**src/rtl/aha_axi_sif_bridge_pkg.sv**
```systemverilog
// Shared burst/response encodings and the AXI next-beat address function.
// Latency: combinational helpers only.
// Backpressure: none (no state).
package aha_sif_pkg;

    localparam logic [1:0] BURST_FIXED = 2'b00;
    localparam logic [1:0] BURST_INCR  = 2'b01;
    localparam logic [1:0] BURST_WRAP  = 2'b10;

    localparam logic [1:0] RESP_OKAY   = 2'b00;
    localparam logic [1:0] RESP_SLVERR = 2'b10;

    // A WRAP burst is only legal for 2, 4, 8 or 16 beats.
    function automatic logic wrap_len_ok(input logic [7:0] len);
        return (len == 8'd1) || (len == 8'd3) || (len == 8'd7) || (len == 8'd15);
    endfunction

    // Address of the beat after 'addr'; WRAP keeps the upper bits and wraps
    // the low bits modulo the burst footprint (LEN+1)<<SIZE.
    function automatic logic [31:0] next_addr(input logic [31:0] addr,
                                              input logic [2:0]  size,
                                              input logic [7:0]  len,
                                              input logic [1:0]  burst);
        logic [31:0] step;
        logic [31:0] mask;
        step = 32'd1 << size;
        mask = (({24'd0, len} + 32'd1) << size) - 32'd1;
        case (burst)
            BURST_FIXED: next_addr = addr;
            BURST_WRAP:  next_addr = (addr & ~mask) | ((addr + step) & mask);
            default:     next_addr = addr + step;
        endcase
    endfunction

endpackage

```
**src/rtl/aha_axi_sif_bridge_if.sv**
```systemverilog
// AXI4 slave port plus SIF master port of the bridge, bundled as one interface.
// Latency: wires only.
// Backpressure: carried by the AXI VALID/READY pairs; SIF has none.
interface aha_axi_sif_bridge_if #(
    parameter int ID_W       = 4,
    parameter int DATA_W     = 64,
    parameter int SIF_ADDR_W = 22
);
    logic [ID_W-1:0]       AWID;
    logic [31:0]           AWADDR;
    logic [7:0]            AWLEN;
    logic [2:0]            AWSIZE;
    logic [1:0]            AWBURST;
    logic                  AWVALID;
    logic                  AWREADY;
    logic [DATA_W-1:0]     WDATA;
    logic [DATA_W/8-1:0]   WSTRB;
    logic                  WLAST;
    logic                  WVALID;
    logic                  WREADY;
    logic [ID_W-1:0]       BID;
    logic [1:0]            BRESP;
    logic                  BVALID;
    logic                  BREADY;
    logic [ID_W-1:0]       ARID;
    logic [31:0]           ARADDR;
    logic [7:0]            ARLEN;
    logic [2:0]            ARSIZE;
    logic [1:0]            ARBURST;
    logic                  ARVALID;
    logic                  ARREADY;
    logic [ID_W-1:0]       RID;
    logic [DATA_W-1:0]     RDATA;
    logic [1:0]            RRESP;
    logic                  RLAST;
    logic                  RVALID;
    logic                  RREADY;
    logic                  SIF_WR_EN;
    logic [SIF_ADDR_W-1:0] SIF_WR_ADDR;
    logic [DATA_W-1:0]     SIF_WR_DATA;
    logic [DATA_W/8-1:0]   SIF_WR_STRB;
    logic                  SIF_RD_EN;
    logic [SIF_ADDR_W-1:0] SIF_RD_ADDR;
    logic [DATA_W-1:0]     SIF_RD_DATA;
    logic                  SIF_RD_VALID;

    modport slave (
        input  AWID, AWADDR, AWLEN, AWSIZE, AWBURST, AWVALID,
        output AWREADY,
        input  WDATA, WSTRB, WLAST, WVALID,
        output WREADY,
        output BID, BRESP, BVALID,
        input  BREADY,
        input  ARID, ARADDR, ARLEN, ARSIZE, ARBURST, ARVALID,
        output ARREADY,
        output RID, RDATA, RRESP, RLAST, RVALID,
        input  RREADY,
        output SIF_WR_EN, SIF_WR_ADDR, SIF_WR_DATA, SIF_WR_STRB,
        output SIF_RD_EN, SIF_RD_ADDR,
        input  SIF_RD_DATA, SIF_RD_VALID
    );

    modport master (
        output AWID, AWADDR, AWLEN, AWSIZE, AWBURST, AWVALID,
        input  AWREADY,
        output WDATA, WSTRB, WLAST, WVALID,
        input  WREADY,
        input  BID, BRESP, BVALID,
        output BREADY,
        output ARID, ARADDR, ARLEN, ARSIZE, ARBURST, ARVALID,
        input  ARREADY,
        input  RID, RDATA, RRESP, RLAST, RVALID,
        output RREADY,
        input  SIF_WR_EN, SIF_WR_ADDR, SIF_WR_DATA, SIF_WR_STRB,
        input  SIF_RD_EN, SIF_RD_ADDR,
        output SIF_RD_DATA, SIF_RD_VALID
    );
endinterface

```
**src/rtl/aha_axi_sif_bridge_rfifo.sv**
```systemverilog
// Synchronous FIFO holding read-return beats {data, last}.
// Latency: a pushed word is visible at the head the cycle after the push.
// Backpressure: push is dropped when full unless a pop frees the slot in the same cycle.
module aha_sif_rfifo #(
    parameter int WIDTH = 65,
    parameter int DEPTH = 4
) (
    input  logic                     clk,
    input  logic                     rst,
    input  logic                     push,
    input  logic [WIDTH-1:0]         push_dat,
    input  logic                     pop,
    output logic [WIDTH-1:0]         pop_dat,
    output logic                     full,
    output logic                     empty,
    output logic [$clog2(DEPTH):0]   count
);
    localparam int AW = $clog2(DEPTH);

    logic [WIDTH-1:0] mem [DEPTH];
    logic [AW-1:0]    wr_ptr;
    logic [AW-1:0]    rd_ptr;
    logic             do_push;
    logic             do_pop;

    assign full    = (count == (AW+1)'(DEPTH));
    assign empty   = (count == '0);
    assign do_pop  = pop && !empty;
    assign do_push = push && (!full || pop);
    assign pop_dat = mem[rd_ptr];

    // Pointers and occupancy; push and pop together leave count unchanged.
    always_ff @(posedge clk) begin
        if (rst) begin
            wr_ptr <= '0;
            rd_ptr <= '0;
            count  <= '0;
        end else begin
            if (do_push) wr_ptr <= wr_ptr + AW'(1);
            if (do_pop)  rd_ptr <= rd_ptr + AW'(1);
            count <= count + (AW+1)'(do_push) - (AW+1)'(do_pop);
        end
    end

    // Storage array, no reset needed: reads are qualified by empty.
    always_ff @(posedge clk) begin
        if (do_push) mem[wr_ptr] <= push_dat;
    end
endmodule

```
**src/rtl/aha_axi_sif_bridge.sv**
```systemverilog
// AXI4 slave to SIF bridge: bursts (FIXED/INCR/WRAP) become per-beat SIF accesses.
// Latency: SIF write in the W beat cycle; R beat RD_LAT+1 cycles after its SIF read.
// Backpressure: RREADY stalls via the return FIFO, reads issue only while FIFO room remains.
module aha_axi_sif_bridge #(
    parameter int ID_W       = 4,
    parameter int DATA_W     = 64,
    parameter int SIF_ADDR_W = 22,
    parameter int RD_LAT     = 1,
    parameter int RFIFO_D    = 4
) (
    input logic                CLK,
    input logic                RESET,
    aha_axi_sif_bridge_if.slave bus
);
    import aha_sif_pkg::*;

    localparam logic [2:0]  MAX_SIZE = 3'($clog2(DATA_W/8));
    localparam int          CW       = $clog2(RFIFO_D) + 1;
    localparam logic [CW:0] OCC_MAX  = (CW+1)'(RFIFO_D);

    localparam logic [1:0] W_IDLE = 2'd0, W_DATA = 2'd1, W_RESP = 2'd2;
    localparam logic [1:0] R_IDLE = 2'd0, R_ISSUE = 2'd1, R_DRAIN = 2'd2;

    // ---------------- write path ----------------
    logic [1:0]      wstate;
    logic [ID_W-1:0] wid;
    logic [31:0]     waddr;
    logic [7:0]      wlen, wcnt;
    logic [2:0]      wsize;
    logic [1:0]      wburst;
    logic            werr, bvalid;
    logic [1:0]      bresp;
    logic            aw_fire, w_fire, w_end, w_mis;

    assign bus.AWREADY     = !RESET && (wstate == W_IDLE);
    assign bus.WREADY      = !RESET && (wstate == W_DATA);
    assign aw_fire         = bus.AWVALID && bus.AWREADY;
    assign w_fire          = bus.WVALID && bus.WREADY;
    assign w_end           = bus.WLAST || (wcnt == wlen);
    assign w_mis           = bus.WLAST != (wcnt == wlen);
    assign bus.SIF_WR_EN   = w_fire && !werr;
    assign bus.SIF_WR_ADDR = waddr[SIF_ADDR_W-1:0];
    assign bus.SIF_WR_DATA = bus.WDATA;
    assign bus.SIF_WR_STRB = bus.WSTRB;
    assign bus.BVALID      = bvalid;
    assign bus.BRESP       = bresp;
    assign bus.BID         = wid;

    // Write FSM: latch AW, forward each W beat to SIF, then hold B until taken.
    always_ff @(posedge CLK) begin
        if (RESET) begin
            wstate <= W_IDLE;
            wid    <= '0;
            waddr  <= '0;
            wlen   <= '0;
            wcnt   <= '0;
            wsize  <= '0;
            wburst <= '0;
            werr   <= 1'b0;
            bvalid <= 1'b0;
            bresp  <= RESP_OKAY;
        end else begin
            case (wstate)
                W_IDLE: if (aw_fire) begin
                    wid    <= bus.AWID;
                    waddr  <= bus.AWADDR;
                    wlen   <= bus.AWLEN;
                    wsize  <= bus.AWSIZE;
                    wburst <= bus.AWBURST;
                    wcnt   <= '0;
                    werr   <= (bus.AWSIZE > MAX_SIZE) || (bus.AWBURST == 2'b11) ||
                              ((bus.AWBURST == BURST_WRAP) && !wrap_len_ok(bus.AWLEN));
                    wstate <= W_DATA;
                end
                W_DATA: if (w_fire) begin
                    if (w_end) begin
                        bvalid <= 1'b1;
                        bresp  <= (werr || w_mis) ? RESP_SLVERR : RESP_OKAY;
                        wstate <= W_RESP;
                    end else begin
                        waddr <= next_addr(waddr, wsize, wlen, wburst);
                        wcnt  <= wcnt + 8'd1;
                    end
                end
                W_RESP: if (bus.BREADY) begin
                    bvalid <= 1'b0;
                    wstate <= W_IDLE;
                end
                default: wstate <= W_IDLE;
            endcase
        end
    end

    // ---------------- read path ----------------
    logic [1:0]        rstate;
    logic [ID_W-1:0]   rid;
    logic [31:0]       raddr;
    logic [7:0]        rlen, rcnt;
    logic [2:0]        rsize;
    logic [1:0]        rburst;
    logic              rerr;
    logic [1:0]        rresp;
    logic [CW-1:0]     inflight;
    logic [RD_LAT-1:0] pipe_vld, pipe_last;
    logic [CW:0]       occ;
    logic              ar_fire, room, issue, r_last_issue;
    logic              f_push, f_pop, f_full, f_empty;
    logic [DATA_W:0]   f_push_dat, f_dat;
    logic [CW-1:0]     f_count;

    assign bus.ARREADY     = !RESET && (rstate == R_IDLE) && f_empty;
    assign ar_fire         = bus.ARVALID && bus.ARREADY;
    assign occ             = {1'b0, f_count} + {1'b0, inflight};
    assign room            = !f_full && (occ < OCC_MAX);
    assign issue           = (rstate == R_ISSUE) && room;
    assign r_last_issue    = (rcnt == rlen);
    assign bus.SIF_RD_EN   = issue && !rerr;
    assign bus.SIF_RD_ADDR = raddr[SIF_ADDR_W-1:0];

    // Errored bursts skip SIF entirely and queue zero beats directly.
    assign f_push     = rerr ? issue : (pipe_vld[RD_LAT-1] && bus.SIF_RD_VALID);
    assign f_push_dat = rerr ? {{DATA_W{1'b0}}, r_last_issue}
                             : {bus.SIF_RD_DATA, pipe_last[RD_LAT-1]};
    assign f_pop      = bus.RVALID && bus.RREADY;

    assign bus.RVALID = !RESET && !f_empty;
    assign bus.RDATA  = bus.RVALID ? f_dat[DATA_W:1] : '0;
    assign bus.RLAST  = bus.RVALID && f_dat[0];
    assign bus.RID    = rid;
    assign bus.RRESP  = rresp;

    aha_sif_rfifo #(.WIDTH(DATA_W + 1), .DEPTH(RFIFO_D)) u_rfifo (
        .clk      (CLK),
        .rst      (RESET),
        .push     (f_push),
        .push_dat (f_push_dat),
        .pop      (f_pop),
        .pop_dat  (f_dat),
        .full     (f_full),
        .empty    (f_empty),
        .count    (f_count)
    );

    // Fixed-latency tracker marking which cycle returns data and whether it is the last beat.
    always_ff @(posedge CLK) begin
        if (RESET) begin
            pipe_vld  <= '0;
            pipe_last <= '0;
            inflight  <= '0;
        end else begin
            pipe_vld[0]  <= bus.SIF_RD_EN;
            pipe_last[0] <= r_last_issue;
            for (int i = 1; i < RD_LAT; i++) begin
                pipe_vld[i]  <= pipe_vld[i-1];
                pipe_last[i] <= pipe_last[i-1];
            end
            inflight <= inflight + CW'(bus.SIF_RD_EN) - CW'(pipe_vld[RD_LAT-1]);
        end
    end

    // Read FSM: latch AR, issue one read per beat while room remains, wait for last pop.
    always_ff @(posedge CLK) begin
        if (RESET) begin
            rstate <= R_IDLE;
            rid    <= '0;
            raddr  <= '0;
            rlen   <= '0;
            rcnt   <= '0;
            rsize  <= '0;
            rburst <= '0;
            rerr   <= 1'b0;
            rresp  <= RESP_OKAY;
        end else begin
            case (rstate)
                R_IDLE: if (ar_fire) begin
                    rid    <= bus.ARID;
                    raddr  <= bus.ARADDR;
                    rlen   <= bus.ARLEN;
                    rsize  <= bus.ARSIZE;
                    rburst <= bus.ARBURST;
                    rcnt   <= '0;
                    rerr   <= (bus.ARSIZE > MAX_SIZE) || (bus.ARBURST == 2'b11) ||
                              ((bus.ARBURST == BURST_WRAP) && !wrap_len_ok(bus.ARLEN));
                    rresp  <= ((bus.ARSIZE > MAX_SIZE) || (bus.ARBURST == 2'b11) ||
                              ((bus.ARBURST == BURST_WRAP) && !wrap_len_ok(bus.ARLEN)))
                              ? RESP_SLVERR : RESP_OKAY;
                    rstate <= R_ISSUE;
                end
                R_ISSUE: if (issue) begin
                    raddr <= next_addr(raddr, rsize, rlen, rburst);
                    rcnt  <= rcnt + 8'd1;
                    if (r_last_issue) rstate <= R_DRAIN;
                end
                R_DRAIN: if (f_pop && f_dat[0]) rstate <= R_IDLE;
                default: rstate <= R_IDLE;
            endcase
        end
    end
endmodule

```
**src/flat_wrapper.sv**
```systemverilog
// flat-port wrapper written by rule: the top's interface ports become plain ports
module aha_axi_sif_bridge_flat import aha_sif_pkg::*;
#(
    parameter int ID_W       = 4,
    parameter int DATA_W     = 64,
    parameter int SIF_ADDR_W = 22,
    parameter int RD_LAT     = 1,
    parameter int RFIFO_D    = 4
)
  (CLK, RESET, bus_AWID, bus_AWADDR, bus_AWLEN, bus_AWSIZE, bus_AWBURST, bus_AWVALID, bus_AWREADY, bus_WDATA, bus_WSTRB, bus_WLAST, bus_WVALID, bus_WREADY, bus_BID, bus_BRESP, bus_BVALID, bus_BREADY, bus_ARID, bus_ARADDR, bus_ARLEN, bus_ARSIZE, bus_ARBURST, bus_ARVALID, bus_ARREADY, bus_RID, bus_RDATA, bus_RRESP, bus_RLAST, bus_RVALID, bus_RREADY, bus_SIF_WR_EN, bus_SIF_WR_ADDR, bus_SIF_WR_DATA, bus_SIF_WR_STRB, bus_SIF_RD_EN, bus_SIF_RD_ADDR, bus_SIF_RD_DATA, bus_SIF_RD_VALID);
  aha_axi_sif_bridge_if #(.ID_W(ID_W), .DATA_W(DATA_W), .SIF_ADDR_W(SIF_ADDR_W)) bus_i ();
  input logic CLK;
  input logic RESET;
  input wire logic [$bits(bus_i.AWID)-1:0] bus_AWID;
  input wire logic [$bits(bus_i.AWADDR)-1:0] bus_AWADDR;
  input wire logic [$bits(bus_i.AWLEN)-1:0] bus_AWLEN;
  input wire logic [$bits(bus_i.AWSIZE)-1:0] bus_AWSIZE;
  input wire logic [$bits(bus_i.AWBURST)-1:0] bus_AWBURST;
  input wire logic [$bits(bus_i.AWVALID)-1:0] bus_AWVALID;
  output wire logic [$bits(bus_i.AWREADY)-1:0] bus_AWREADY;
  input wire logic [$bits(bus_i.WDATA)-1:0] bus_WDATA;
  input wire logic [$bits(bus_i.WSTRB)-1:0] bus_WSTRB;
  input wire logic [$bits(bus_i.WLAST)-1:0] bus_WLAST;
  input wire logic [$bits(bus_i.WVALID)-1:0] bus_WVALID;
  output wire logic [$bits(bus_i.WREADY)-1:0] bus_WREADY;
  output wire logic [$bits(bus_i.BID)-1:0] bus_BID;
  output wire logic [$bits(bus_i.BRESP)-1:0] bus_BRESP;
  output wire logic [$bits(bus_i.BVALID)-1:0] bus_BVALID;
  input wire logic [$bits(bus_i.BREADY)-1:0] bus_BREADY;
  input wire logic [$bits(bus_i.ARID)-1:0] bus_ARID;
  input wire logic [$bits(bus_i.ARADDR)-1:0] bus_ARADDR;
  input wire logic [$bits(bus_i.ARLEN)-1:0] bus_ARLEN;
  input wire logic [$bits(bus_i.ARSIZE)-1:0] bus_ARSIZE;
  input wire logic [$bits(bus_i.ARBURST)-1:0] bus_ARBURST;
  input wire logic [$bits(bus_i.ARVALID)-1:0] bus_ARVALID;
  output wire logic [$bits(bus_i.ARREADY)-1:0] bus_ARREADY;
  output wire logic [$bits(bus_i.RID)-1:0] bus_RID;
  output wire logic [$bits(bus_i.RDATA)-1:0] bus_RDATA;
  output wire logic [$bits(bus_i.RRESP)-1:0] bus_RRESP;
  output wire logic [$bits(bus_i.RLAST)-1:0] bus_RLAST;
  output wire logic [$bits(bus_i.RVALID)-1:0] bus_RVALID;
  input wire logic [$bits(bus_i.RREADY)-1:0] bus_RREADY;
  output wire logic [$bits(bus_i.SIF_WR_EN)-1:0] bus_SIF_WR_EN;
  output wire logic [$bits(bus_i.SIF_WR_ADDR)-1:0] bus_SIF_WR_ADDR;
  output wire logic [$bits(bus_i.SIF_WR_DATA)-1:0] bus_SIF_WR_DATA;
  output wire logic [$bits(bus_i.SIF_WR_STRB)-1:0] bus_SIF_WR_STRB;
  output wire logic [$bits(bus_i.SIF_RD_EN)-1:0] bus_SIF_RD_EN;
  output wire logic [$bits(bus_i.SIF_RD_ADDR)-1:0] bus_SIF_RD_ADDR;
  input wire logic [$bits(bus_i.SIF_RD_DATA)-1:0] bus_SIF_RD_DATA;
  input wire logic [$bits(bus_i.SIF_RD_VALID)-1:0] bus_SIF_RD_VALID;
  assign bus_i.AWID = bus_AWID;
  assign bus_i.AWADDR = bus_AWADDR;
  assign bus_i.AWLEN = bus_AWLEN;
  assign bus_i.AWSIZE = bus_AWSIZE;
  assign bus_i.AWBURST = bus_AWBURST;
  assign bus_i.AWVALID = bus_AWVALID;
  assign bus_AWREADY = bus_i.AWREADY;
  assign bus_i.WDATA = bus_WDATA;
  assign bus_i.WSTRB = bus_WSTRB;
  assign bus_i.WLAST = bus_WLAST;
  assign bus_i.WVALID = bus_WVALID;
  assign bus_WREADY = bus_i.WREADY;
  assign bus_BID = bus_i.BID;
  assign bus_BRESP = bus_i.BRESP;
  assign bus_BVALID = bus_i.BVALID;
  assign bus_i.BREADY = bus_BREADY;
  assign bus_i.ARID = bus_ARID;
  assign bus_i.ARADDR = bus_ARADDR;
  assign bus_i.ARLEN = bus_ARLEN;
  assign bus_i.ARSIZE = bus_ARSIZE;
  assign bus_i.ARBURST = bus_ARBURST;
  assign bus_i.ARVALID = bus_ARVALID;
  assign bus_ARREADY = bus_i.ARREADY;
  assign bus_RID = bus_i.RID;
  assign bus_RDATA = bus_i.RDATA;
  assign bus_RRESP = bus_i.RRESP;
  assign bus_RLAST = bus_i.RLAST;
  assign bus_RVALID = bus_i.RVALID;
  assign bus_i.RREADY = bus_RREADY;
  assign bus_SIF_WR_EN = bus_i.SIF_WR_EN;
  assign bus_SIF_WR_ADDR = bus_i.SIF_WR_ADDR;
  assign bus_SIF_WR_DATA = bus_i.SIF_WR_DATA;
  assign bus_SIF_WR_STRB = bus_i.SIF_WR_STRB;
  assign bus_SIF_RD_EN = bus_i.SIF_RD_EN;
  assign bus_SIF_RD_ADDR = bus_i.SIF_RD_ADDR;
  assign bus_i.SIF_RD_DATA = bus_SIF_RD_DATA;
  assign bus_i.SIF_RD_VALID = bus_SIF_RD_VALID;
  aha_axi_sif_bridge #(.ID_W(ID_W), .DATA_W(DATA_W), .SIF_ADDR_W(SIF_ADDR_W), .RD_LAT(RD_LAT), .RFIFO_D(RFIFO_D)) u_core (.CLK(CLK), .RESET(RESET), .bus(bus_i));
endmodule
```
**config.mk**
```make
export PLATFORM = asap7
export DESIGN_NAME = aha_axi_sif_bridge_flat
export DESIGN_NICKNAME = d
export VERILOG_FILES = /design/src/rtl/aha_axi_sif_bridge_pkg.sv /design/src/rtl/aha_axi_sif_bridge_if.sv /design/src/rtl/aha_axi_sif_bridge_rfifo.sv /design/src/rtl/aha_axi_sif_bridge.sv /design/src/flat_wrapper.sv
export SDC_FILE = /design/constraint.sdc
export NUM_CORES = 1
export LEC_CHECK = 0
export CORE_MARGIN = 2
export CORE_UTILIZATION = 55
export CORNER = TC
export DETAILED_ROUTE_END_ITERATION = 8
export DONT_BUFFER_PORTS = 1
export GPL_TIMING_DRIVEN = 0
export PLACE_DENSITY = 0.69
export SLEW_MARGIN = 10
export SYNTH_ARGS = -nofsm -noshare
export SYNTH_HDL_FRONTEND = slang
export SYNTH_SLANG_ARGS = --single-unit
```
**constraint.sdc**
```tcl
# times in ps, capacitances in fF
create_clock -name CLK -period 690 [get_ports CLK]
set_input_delay 172.5 -clock CLK [delete_from_list [all_inputs] [get_ports CLK]]
set_output_delay 172.5 -clock CLK [all_outputs]
set_load 0.5 [all_outputs]
```
==> reports/qor.tcl, run 1 <==
set qor(post_drt_via_cell_ratio) 8.34
set qor(max_freq_ghz) 1.60
set qor(finalWeightedCongestion) 0.613
set qor(critical_path.max_stage_delay_ps) 57
set qor(floorplan.rows) 89
set qor(detailed_place_hpwl_microns) 6730
set qor(place.port_buffers) 0
set qor(die_area_sq_um) 806
set qor(pwr-share-comb_pct) 40.4
set qor(first_global_vias) 22400
set qor(drc) 0
set qor(num_io_pins) 443
set qor(worst_hold_path.num_cells) 1
set qor(worst_clock_skew_ps) 10.5
set qor(fin_nets) 3006
set qor(synth_top_flop_cell) {DFFHQNx1_ASAP7_75t_R}
set qor(drt.antenna.violating_nets) 0
set qor(finalSetupViolCount) 0
set qor(vdd_ir_max_mv) 2.58
set qor(synthesis.instances) 2732
set qor(m4WireLength_microns) 1140
set qor(worstRegToRegCells) 16
set qor(cts_hold_buffers) 0
set qor(m3_wirelength_microns) 4160
set qor(post-place-cells) 2911
set qor(finalCriticalPeriod_ps) 625
set qor(switching_share_pct) 33.1
set qor(post-cts-setup-buffers) 0
set qor(endpoint_kind) {register}
set qor(critical-path-top-delay-family) {simple AND/OR/NAND/NOR gates}
set qor(seq_area_frac_synth_pct) 33.5
set qor(detailedRoute.firstPassIterationCount) 4
set qor(dr_total_vias) 24600
set qor(power.leakage_nw) 322
set qor(count_of_antenna_diodes_in_the_layout) 0
set qor(synth.cells.most_frequent) {392 x AO21x1_ASAP7_75t_R, 376 x DFFHQNx1_ASAP7_75t_R, 275 x BUFx2_ASAP7_75t_R, 232 x INVx1_ASAP7_75t_R, 224 x NOR2x1_ASAP7_75t_R}
set qor(clk-insertion-delay-late_ps) 98
set qor(crit_cells) 16
set qor(worstPathCellList) {BUFx2 -> BUFx2 -> BUFx2 -> AND3x1 -> AND2x2 -> FAx1 -> OR3x1 -> OR5x1 -> AND2x2 -> AO31x2 -> OA21x2 -> OR4x1 -> OR3x1 -> OR3x1 -> OAI21x1 -> AO32x1}
set qor(worstHoldPathType) {register to register}
set qor(h-tree-depth) 1
set qor(synth.avg_cell_area_sq_um) 0.120
set qor(yosys_register_bits) 376
set qor(fp.dieH_microns) 28.4
set qor(power.switching_mw) 0.848
set qor(post_drt_wl_per_cell_microns) 3.00
set qor(slew_viol_final) 0
set qor(synthesis.area_sq_um) 327
set qor(cts.sink_count) 376
set qor(non_filler_instance_count_after_layout) 2952
set qor(synthDistinctLibCells) 46
set qor(cts.reportedPaths.clkPinSlew_ps) 17
set qor(tightestPinTransition_ps) 96.0
set qor(cts-root-to-sink-buffers) 3
set qor(floorplan.core_area_sq_um) 584
set qor(start_util_pct) 56.0
set qor(result_of_the_run) {finished, final reports clean}
set qor(leading_cell_type_by_number_of_instances_after_synthesis) {AO21x1_ASAP7_75t_R}
set qor(final.setup.tns_ps) 0
set qor(die_w_microns) 28.4
set qor(drt_wl_total_microns) 8850
set qor(clkPwrFrac_pct) 20.1
set qor(globalRoute.totalOverflow) 0
set qor(detailedRoute.firstIterationViolations) 520
set qor(maxSlewHeadroom_pct) 70.0
set qor(grt_start_max_net_pins) 24
set qor(worst_setup_sp_type) {register}
set qor(post_synthesis_to_final_layout_area_growth_pct) 4.71
set qor(postCtsResizedCells) 0
set qor(post-synth-top-area-fraction_pct) 33.5
set qor(cts_tree) {done}
set qor(critPathBufInv) 3
set qor(critPathKind) {register to register}
set qor(clk_root_buffer_cell) {BUFx8_ASAP7_75t_R}
set qor(cap_viol_max_count) 0
set qor(crit_slowest_cell) {DFFHQNx1_ASAP7_75t_R}
set qor(final_hold_viol_count) 0
set qor(layout-drive-gt1-share_pct) 35.4
set qor(yosys-top-cells-area) {DFFHQNx1_ASAP7_75t_R 34%, AO21x1_ASAP7_75t_R 10%, OA211x2_ASAP7_75t_R 6.3%}
set qor(arrival_time_reported_for_the_critical_path_endpoint_ps) 711
set qor(ys_async_sr_fraction_pct) 0
set qor(final.fill_count) 3170
set qor(p_seq_share_pct) 39.5
set qor(post_route_m2_wirelength_microns) 2960
set qor(cellInternalPower_mw) 1.72
set qor(cts_buffers) 23
set qor(total_power_mw) 2.57
set qor(grt_first_pass_wirelength_microns) 12900
set qor(postLayoutCoreUtil_pct) 58.7
set qor(critPathMaxFanout) 10
set qor(timing.critical_path.required_ps) 777
set qor(global_route.usage.total_pct) 12.6
set qor(power_density_nw_per_um2) 7490
set qor(post-route-period-util_pct) 90.6
set qor(synth_largest_area_cell) {DFFHQNx1_ASAP7_75t_R}
set qor(grt_setup_unrepaired) {false}
set qor(synth.yosys.warnings) 1
-- sequential cells by signal, summed over array words and instances (netlist names), 3 cells and up, named ones only --
name,cells
u_core.bus.BID,4
u_core.bus.RID,4
u_core.inflight,3
u_core.raddr,22
u_core.rcnt,8
u_core.rlen,8
u_core.rsize,3
u_core.u_rfifo.count,3
u_core.u_rfifo.mem,260
u_core.waddr,22
u_core.wcnt,8
u_core.wlen,8
u_core.wsize,3
-- worst register-to-register path: cells and delay by family (launching register included) --
family / cells / stage delay, ps
adder cells (fa/ha/maj): 1 / 31
flip-flops: 1 / 57
buffers and inverters: 3 / 120
AO/OA/AOI/OAI: 4 / 87
AND/OR/NAND/NOR: 8 / 321
-- metal layers --
metal / track usage, % / vias up
M7: 0 / -
M6: 0 / 2
M5: 4.53 / 6
M4: 4.99 / 375
M3: 25.8 / 1793
M2: 26.1 / 13200
M1: - / 9204
-- cells by family (layout without fill, tap and decap cells) --
group           Yosys count  count (layout)  share of synthesized area, %
flops                   376             376                          33.5
simple gates            907             907                          24.9
compound gates          845             845                          27.9
fa+ha+maj                 7               7                         0.392
buf+inv                 521             562                          9.64
xor+xnor                 75              75                          3.68
other cells               1               2                        0.0134
-- power groups by stage --
stage          clock (mW)  sequential [mW]  combinational, mW
3_5_place_dp            0             1.04               1.03
4_1_cts             0.518             1.01               1.04
3_3_place_gp            0             1.03               1.02
2_1_floorplan           0             1.02              0.909
6_report            0.516             1.01               1.04
5_1_grt             0.538             1.02               1.08
-- path summary, 6_finish.rpt --
check / start / endpoint / slack, ps
setup reg to reg: u_core.rsize[2]$_SDFFE_PP0P_ / u_core.raddr[20]$_SDFFE_PP0P_ / 65
setup / recovery: u_core.rsize[2]$_SDFFE_PP0P_ / u_core.raddr[20]$_SDFFE_PP0P_ / 65
hold reg to reg: u_core.bus.BVALID$_SDFFE_PP0P_ / u_core.bus.BVALID$_SDFFE_PP0P_ / 60
hold / removal: u_core.bus.BVALID$_SDFFE_PP0P_ / u_core.bus.BVALID$_SDFFE_PP0P_ / 60
-- cell type report --
cell class | count | area [sq um] | area share [%]
tie cells | 2 | 0.0875 | 0.0255
multi-input cells | 1834 | 186 | 54.3
well taps | 178 | 5.19 | 1.51
inverters | 234 | 10.3 | 3.00
flip-flops and latches | 376 | 110 | 32.0
clock buffers | 37 | 8.94 | 2.61
plain buffers | 287 | 21.3 | 6.21
clock inverters | 4 | 1.25 | 0.366
-- placed cells by master (no fill, tap or decap), types with 38 or more instances in the layout --
cell,instances
OR4x1_ASAP7_75t_R,38
OA21x2_ASAP7_75t_R,126
NOR2x1_ASAP7_75t_R,224
XNOR2x2_ASAP7_75t_R,58
OA211x2_ASAP7_75t_R,176
INVx1_ASAP7_75t_R,232
OR2x2_ASAP7_75t_R,40
BUFx2_ASAP7_75t_R,280
AND3x1_ASAP7_75t_R,76
NAND2x1_ASAP7_75t_R,208
AO21x1_ASAP7_75t_R,392
OR3x1_ASAP7_75t_R,72
AND2x2_ASAP7_75t_R,200
DFFHQNx1_ASAP7_75t_R,376
-- per-stage QoR --
step / worst slack (ps) / cell area [sq um] / hold WS (ps)
global placement: 72.0 / 332 / 59.0
floorplan: 114 / 327 / 56.5
CTS: 70.7 / 343 / 60.0
global route: 50.1 / 343 / 61.9
finish: 65.0 / 343 / 59.8
detailed placement: 65.2 / 332 / 58.5
(Power assumes the default switching activity.)
==> run 2: changes to the inputs <==
Settings changed: PLACE_DENSITY 0.69 to 0.75.
==> run 2 against run 1 <==
Net effect: worst setup slack got worse by 0.29 ps; via count rose by 0.42%; non-clock buffer count did not move; first-iteration DRC count rose by 9.4%; fmax barely moved; clock skew fell by 1.3 ps; routed wire length fell by 1.3%; final cell count barely moved; clock power rose by 4%; critical path type unchanged; largest cell class unchanged.
==> reports/qor.tcl, run 2 (synthesis results as in run 1) <==
set qor(result_of_the_run) {finished, final reports clean}
set qor(largest_registers) {u_core.u_rfifo.mem: 260 flops, u_core.raddr: 22 flops, u_core.waddr: 22 flops}
set qor(worst_setup_sp_type) {register}
set qor(grt_start_max_net_pins) 25 ;# +4.2%
set qor(worst_clock_skew_ps) 9.18 ;# -1.34 ps
set qor(post-place-cells) 2911 ;# unchanged
set qor(critPathKind) {register to register}
set qor(cts_hold_buffers) 0 ;# unchanged
set qor(floorplan.rows) 89 ;# unchanged
set qor(postLayoutCoreUtil_pct) 58.7 ;# about the same
set qor(drt.antenna.violating_nets) 0 ;# unchanged
set qor(slew_viol_final) 0 ;# unchanged
set qor(total_power_mw) 2.58 ;# +0.68%
set qor(critical-path-top-delay-family) {simple AND/OR/NAND/NOR gates}
set qor(final_hold_viol_count) 0 ;# unchanged
set qor(layout-drive-gt1-share_pct) 35.4 ;# about the same
set qor(finalSetupViolCount) 0 ;# unchanged
set qor(clk_root_buffer_cell) {BUFx8_ASAP7_75t_R}
set qor(die_w_microns) 28.4 ;# unchanged
set qor(cts.reportedPaths.clkPinSlew_ps) 18 ;# about the same
set qor(final.fill_count) 3068 ;# -3.2%
set qor(finalInstanceArea_sq_um) 343 ;# about the same
set qor(dr_total_vias) 24700 ;# +0.42%
set qor(r2r_start) {u_core.rsize[2]$_SDFFE_PP0P_}
set qor(postCtsResizedCells) 0 ;# unchanged
set qor(cts.sink_count) 376 ;# unchanged
set qor(count_of_antenna_diodes_in_the_layout) 0 ;# unchanged
set qor(post_drt_wl_per_cell_microns) 2.96 ;# -1.3%
set qor(worstSetupStartpoint) {u_core.rsize[2]$_SDFFE_PP0P_}
set qor(worstHoldPathType) {register to register}
set qor(arrival_time_reported_for_the_critical_path_endpoint_ps) 703 ;# -9 ps
set qor(critPathMaxFanout) 10 ;# unchanged
set qor(non_filler_instance_count_after_layout) 2951 ;# -0.034%
set qor(endpoint_kind) {register}
set qor(place.port_buffers) 0 ;# unchanged
set qor(final.setup.tns_ps) 0 ;# unchanged
set qor(detailed_place_hpwl_microns) 6650 ;# -1.2%
set qor(power_density_nw_per_um2) 7540 ;# +0.65%
set qor(drt_wl_total_microns) 8740 ;# -1.3%
set qor(post-route-period-util_pct) 90.6 ;# about the same
set qor(first_global_vias) 22600 ;# +0.64%
set qor(mostFrequentLayoutCells) {392 x AO21x1_ASAP7_75t_R, 376 x DFFHQNx1_ASAP7_75t_R, 277 x BUFx2_ASAP7_75t_R}
set qor(grt_setup_unrepaired) {false}
set qor(mostFrequentLayoutCell) {AO21x1_ASAP7_75t_R}
set qor(timing.critical_path.required_ps) 767 ;# -9 ps
set qor(drc) 0 ;# unchanged
set qor(die_area_sq_um) 806 ;# unchanged
set qor(fin_nets) 3005 ;# -0.033%
set qor(post_synthesis_to_final_layout_area_growth_pct) 4.74 ;# about the same
set qor(cap_viol_max_count) 0 ;# unchanged
set qor(grt_first_pass_wirelength_microns) 12800 ;# -0.27%
set qor(cts_tree) {done}
set qor(detailedRoute.firstPassIterationCount) 5 ;# +1
set qor(crit_slowest_cell) {DFFHQNx1_ASAP7_75t_R}
set qor(finalWeightedCongestion) 0.597 ;# -2.6%
set qor(clk-insertion-delay-late_ps) 96 ;# -2 ps
set qor(timing.final.ws_setup_ps) 64.7 ;# -0.292 ps
set qor(preCtsSetupSlack_ps) 75.5 ;# +10.4 ps
set qor(maxSlewHeadroom_pct) 70.1 ;# +0.11 points
set qor(cts_buffers) 22 ;# -4.3%
set qor(detailedRoute.firstIterationViolations) 569 ;# +9.4%
set qor(power.leakage_nw) 323 ;# +0.30%
set qor(fp.dieH_microns) 28.4 ;# unchanged
set qor(timing.hold.worst.start) {u_core.bus.BVALID$_SDFFE_PP0P_}
set qor(floorplan.core_area_sq_um) 584 ;# unchanged
set qor(finalCriticalPeriod_ps) 625 ;# +0.292 ps
set qor(largest_reg_flops) 260 ;# unchanged
set qor(num_io_pins) 443 ;# unchanged
set qor(globalRoute.totalOverflow) 0 ;# unchanged
set qor(post_drt_via_cell_ratio) 8.37 ;# +0.45%
set qor(critPathBufInv) 3 ;# unchanged
set qor(critical_path.max_stage_delay_ps) 59 ;# +2 ps
set qor(h-tree-depth) 1 ;# unchanged
set qor(start_util_pct) 56.0 ;# unchanged
set qor(global_route.usage.total_pct) 12.4 ;# -0.15 points
set qor(worstPathCellList) {BUFx2 -> BUFx2 -> BUFx2 -> AND3x1 -> AND2x2 -> FAx1 -> OR3x1 -> OR5x1 -> AND2x2 -> AO31x2 -> OA21x2 -> OR4x1 -> OR3x1 -> OR3x1 -> OAI21x1 -> AO32x1}
set qor(vdd_ir_max_mv) 3.06 ;# +19%
set qor(cts-root-to-sink-buffers) 3 ;# unchanged
set qor(post-cts-setup-buffers) 0 ;# unchanged
set qor(place_area_sq_um) 332 ;# unchanged
set qor(tightestPinTransition_ps) 95.6 ;# -0.360 ps
set qor(hold-worst-slack_ps) 59.4 ;# -0.346 ps
set qor(max_freq_ghz) 1.60 ;# about the same
set qor(max_flop_register) {u_core.u_rfifo.mem}
run 2: cell count changes in the layout (fill, tap and decap cells not counted), moves of 2 or more:
cell	before	now
BUFx24_ASAP7_75t_R	1	3
BUFx4f_ASAP7_75t_R	5	2
INVx3_ASAP7_75t_R	0	3
BUFx2_ASAP7_75t_R	280	277
run 2: routing by layer:
| metal | up-vias | routed length (microns) | track usage, % |
|---|---|---|---|
| M7 | - | 0 | 0 |
| M4 | 379 | 1170 | 4.88 |
| M3 | 1900 | 4120 | 25.5 |
| M1 | 9201 | - | - |
| M6 | 2 | 0 | 0 |
| M2 | 13200 | 2870 | 26.0 |
| M5 | 4 | 578 | 4.34 |
run 2: area by class of cell:
class                      instances  area [sq um]  share of cell area (%)
inverter                         234          10.3                    2.99
sequential                       376           110                    32.0
clock inverter                     6         0.831                   0.242
buffer                           287          21.3                    6.21
multi-input combinational       1834           186                    54.3
tie                                2        0.0875                  0.0255
tap                              178          5.19                    1.51
clock buffer                      34          9.45                    2.76
run 2: where the power goes:
group | internal (mW) | switching, mW
sequential | 0.897 | 0.115
combinational | 0.547 | 0.488
clock | 0.294 | 0.241
total | 1.74 | 0.844
run 2: path summary, 6_finish.rpt:
check / endpoint / slack [ps] / depth (start not counted)
setup / recovery: u_core.raddr[20]$_SDFFE_PP0P_ / 65 / 16
hold / removal: u_core.bus.BVALID$_SDFFE_PP0P_ / 59 / 1
setup reg to reg: u_core.raddr[20]$_SDFFE_PP0P_ / 65 / 16
hold reg to reg: u_core.bus.BVALID$_SDFFE_PP0P_ / 59 / 1
==> run 3: changes to the inputs <==
==> constraint.sdc (replaced) <==
# times in ps, capacitances in fF
create_clock -name CLK -period 690 [get_ports CLK]
set_input_delay 0 -clock CLK [delete_from_list [all_inputs] [get_ports CLK]]
set_output_delay 0 -clock CLK [all_outputs]
set_load 0.5 [all_outputs]
==> run 3 against run 2 <==
Net effect: first-iteration DRC count up 29%; power up 8.4%; routed wire length up 15%; worst setup slack worse by 48 ps; critical endpoint unchanged; largest cell class unchanged; largest power group unchanged.
==> reports/qor.tcl, run 3 (synthesis results as in run 1) <==
set qor(timing.final.ws_setup_ps) 16.9 ;# -47.8 ps
set qor(first_global_vias) 26000 ;# +15%
set qor(regToRegSetupSlack_ps) 17 ;# -48 ps
set qor(tightestPinTransition_ps) 93.6 ;# -2.09 ps
set qor(vdd_ir_max_mv) 3.10 ;# +1.1%
set qor(cts_tree) {done}
set qor(timing.critical_path.required_ps) 769 ;# about the same
set qor(preCtsSetupSlack_ps) 75.5 ;# unchanged
set qor(timing.hold.worst.start) {bus_AWADDR[3]}
set qor(detailed_place_hpwl_microns) 6650 ;# unchanged
set qor(drt.antenna.violating_nets) 0 ;# unchanged
set qor(slew_viol_final) 0 ;# unchanged
set qor(r2r_start) {u_core.rsize[2]$_SDFFE_PP0P_}
set qor(crit_slowest_cell) {DFFHQNx1_ASAP7_75t_R}
set qor(finalCriticalPeriod_ps) 673 ;# +47.8 ps
set qor(power_density_nw_per_um2) 6990 ;# -7.3%
set qor(cts-root-to-sink-buffers) 3 ;# unchanged
set qor(m3_wirelength_microns) 5020 ;# +22%
set qor(critPathBufInv) 5 ;# +2
set qor(non_filler_instance_count_after_layout) 3748 ;# +27%
set qor(h-tree-depth) 1 ;# unchanged
set qor(finalSetupViolCount) 0 ;# unchanged
set qor(mostFrequentLayoutCells) {1074 x BUFx2_ASAP7_75t_R, 392 x AO21x1_ASAP7_75t_R, 376 x DFFHQNx1_ASAP7_75t_R}
set qor(grt_start_max_net_pins) 25 ;# unchanged
set qor(cap_viol_max_count) 0 ;# unchanged
set qor(post-place-cells) 2911 ;# unchanged
set qor(postCtsResizedCells) 0 ;# unchanged
set qor(detailedRoute.firstIterationViolations) 734 ;# +29%
set qor(global_route.usage.m2_pct) 27.5 ;# +1.5 points
set qor(worst_setup_sp_type) {register}
set qor(critical_path.max_stage_delay_ps) 59 ;# about the same
set qor(detailedRoute.firstPassIterationCount) 6 ;# +1
set qor(dr_total_vias) 29300 ;# +19%
set qor(num_io_pins) 443 ;# unchanged
set qor(worstHoldPathType) {input port to register}
set qor(power.leakage_nw) 386 ;# +19%
set qor(start_util_pct) 56.0 ;# unchanged
set qor(largest_reg_flops) 260 ;# unchanged
set qor(die_area_sq_um) 806 ;# unchanged
set qor(cts.reportedPaths.clkPinSlew_ps) 18 ;# about the same
set qor(clk_root_buffer_cell) {BUFx8_ASAP7_75t_R}
set qor(grt_most_used_layer) {M3}
set qor(most_frequent_cell_on_the_critical_path) {BUFx2_ASAP7_75t_R}
set qor(m4WireLength_microns) 1320 ;# +13%
set qor(post_drt_via_cell_ratio) 7.82 ;# -6.6%
set qor(grt_setup_unrepaired) {false}
set qor(worstPathCellList) {BUFx2 -> BUFx2 -> BUFx2 -> AND3x1 -> AND2x2 -> FAx1 -> OR3x1 -> OR5x1 -> AND2x2 -> AO31x2 -> OA21x2 -> OR4x1 -> OR3x1 -> OR3x1 -> OAI21x1 -> BUFx2 -> AO32x1 -> BUFx2}
set qor(worstRegToRegCells) 18 ;# +2
set qor(global_route.usage.m3_pct) 29.4 ;# +3.9 points
set qor(critPathKind) {register to register}
set qor(clk-insertion-delay-late_ps) 97 ;# about the same
set qor(fin_nets) 3802 ;# +27%
set qor(grt_first_pass_wirelength_microns) 14000 ;# +9.3%
set qor(worst_clock_skew_ps) 9.88 ;# +0.693 ps
set qor(critical-path-top-delay-family) {simple AND/OR/NAND/NOR gates}
set qor(cts.sink_count) 376 ;# unchanged
set qor(globalRoute.totalOverflow) 0 ;# unchanged
set qor(cts_buffers) 22 ;# unchanged
set qor(min_delay_worst_endpoint) {u_core.waddr[3]$_SDFFE_PP0P_}
set qor(worst_hold_path.num_cells) 7 ;# +6
set qor(mostFrequentLayoutCell) {BUFx2_ASAP7_75t_R}
set qor(final.setup.tns_ps) 0 ;# unchanged
set qor(worstReg2RegEnd) {u_core.raddr[20]$_SDFFE_PP0P_}
set qor(count_of_antenna_diodes_in_the_layout) 0 ;# unchanged
set qor(critPathMaxFanout) 10 ;# unchanged
set qor(result_of_the_run) {finished, final reports clean}
set qor(arrival_time_reported_for_the_critical_path_endpoint_ps) 752 ;# +49 ps
set qor(post-route-period-util_pct) 97.5 ;# +6.9 points
set qor(max_flop_register) {u_core.u_rfifo.mem}
set qor(floorplan.rows) 89 ;# unchanged
set qor(post-cts-setup-buffers) 0 ;# unchanged
set qor(endpoint_kind) {register}
set qor(final_hold_viol_count) 0 ;# unchanged
set qor(global_route.usage.total_pct) 13.4 ;# +1.0 points
set qor(post_route_m2_wirelength_microns) 3050 ;# +6.3%
set qor(maxSlewHeadroom_pct) 70.8 ;# +0.65 points
set qor(drt_wl_total_microns) 10000 ;# +15%
set qor(layout-drive-gt1-share_pct) 49.8 ;# +14 points
set qor(largest_registers) {u_core.u_rfifo.mem: 260 flops, u_core.raddr: 22 flops, u_core.waddr: 22 flops}
set qor(post_drt_wl_per_cell_microns) 2.67 ;# -9.6%
set qor(place.port_buffers) 0 ;# unchanged
set qor(fp.dieH_microns) 28.4 ;# unchanged
set qor(die_w_microns) 28.4 ;# unchanged
set qor(drc) 0 ;# unchanged
set qor(hold-worst-slack_ps) 1.42 ;# -58.0 ps
set qor(max_freq_ghz) 1.49 ;# -7.1%
set qor(floorplan.core_area_sq_um) 584 ;# unchanged
set qor(postLayoutCoreUtil_pct) 68.6 ;# +10 points
set qor(finalWeightedCongestion) 0.597 ;# unchanged
set qor(post_synthesis_to_final_layout_area_growth_pct) 22.5
set qor(global_route.usage.m4_pct) 4.27 ;# -0.61 points
==> run 3: cell count changes in the layout (fill, tap and decap cells not counted) <==
cell and change:
BUFx2_ASAP7_75t_R +797
==> run 3: cell type report <==
type                    instances  area, sq um
multi-input cells            1834          186
fillers                      2732          183
flip-flops and latches        376          110
repair buffers                797         58.1
plain buffers                 287         21.3
inverters                     234         10.3
clock buffers                  34         9.45
well taps                     178         5.19
clock inverters                 6        0.831
tie cells                       2       0.0875
==> run 3: how the worst max path moves through the flow <==
stage	slack [ps]	to	startpoint	depth (start not counted)
5_1_grt	14	u_core.raddr[20]$_SDFFE_PP0P_	u_core.rsize[2]$_SDFFE_PP0P_	18
3_3_place_gp	79	u_core.raddr[20]$_SDFFE_PP0P_	u_core.rsize[2]$_SDFFE_PP0P_	16
6_report	17	u_core.raddr[20]$_SDFFE_PP0P_	u_core.rsize[2]$_SDFFE_PP0P_	18
4_1_cts	40	u_core.raddr[20]$_SDFFE_PP0P_	u_core.rsize[2]$_SDFFE_PP0P_	18
2_1_floorplan	114	u_core.raddr[20]$_SDFFE_PP0P_	u_core.rsize[2]$_SDFFE_PP0P_	16
3_5_place_dp	76	u_core.raddr[20]$_SDFFE_PP0P_	u_core.rsize[2]$_SDFFE_PP0P_	16
==> run 3: what timing repair did <==
item / in CTS / in global routing
setup endpoints to repair: 0 / 0
endpoints found under the hold margin: 363 / 96
hold buffers: 592 / 205
==> run 3: power breakdown <==
part	switching (mW)	internal (mW)
Combinational	0.555	0.693
Clock	0.244	0.294
Sequential	0.118	0.897
Total	0.917	1.88
==> run 3: tightest hold or removal path, stage by stage <==
cell and delay (ps):
BUFx2_ASAP7_75t_R 16, OAI22x1_ASAP7_75t_R 10, BUFx2_ASAP7_75t_R 18, AO221x1_ASAP7_75t_R 26, BUFx2_ASAP7_75t_R 18, INVx1_ASAP7_75t_R 6, BUFx2_ASAP7_75t_R 17
==> run 3: layer usage <==
layer	vias to the layer above	part of all wire, %
M7	-	0.040
M6	4	0
M5	6	6.3
M4	528	13
M3	2617	50
M2	15400	30
M1	10800	-
==> run 3: through the flow <==
| stage | instance area, sq um | total power, mW |
|---|---|---|
| global placement | 332 | 2.05 |
| finish | 401 | 2.80 |
| global route | 401 | 2.87 |
| detailed placement | 332 | 2.06 |
| CTS | 386 | 2.74 |
| floorplan | 327 | 1.93 |
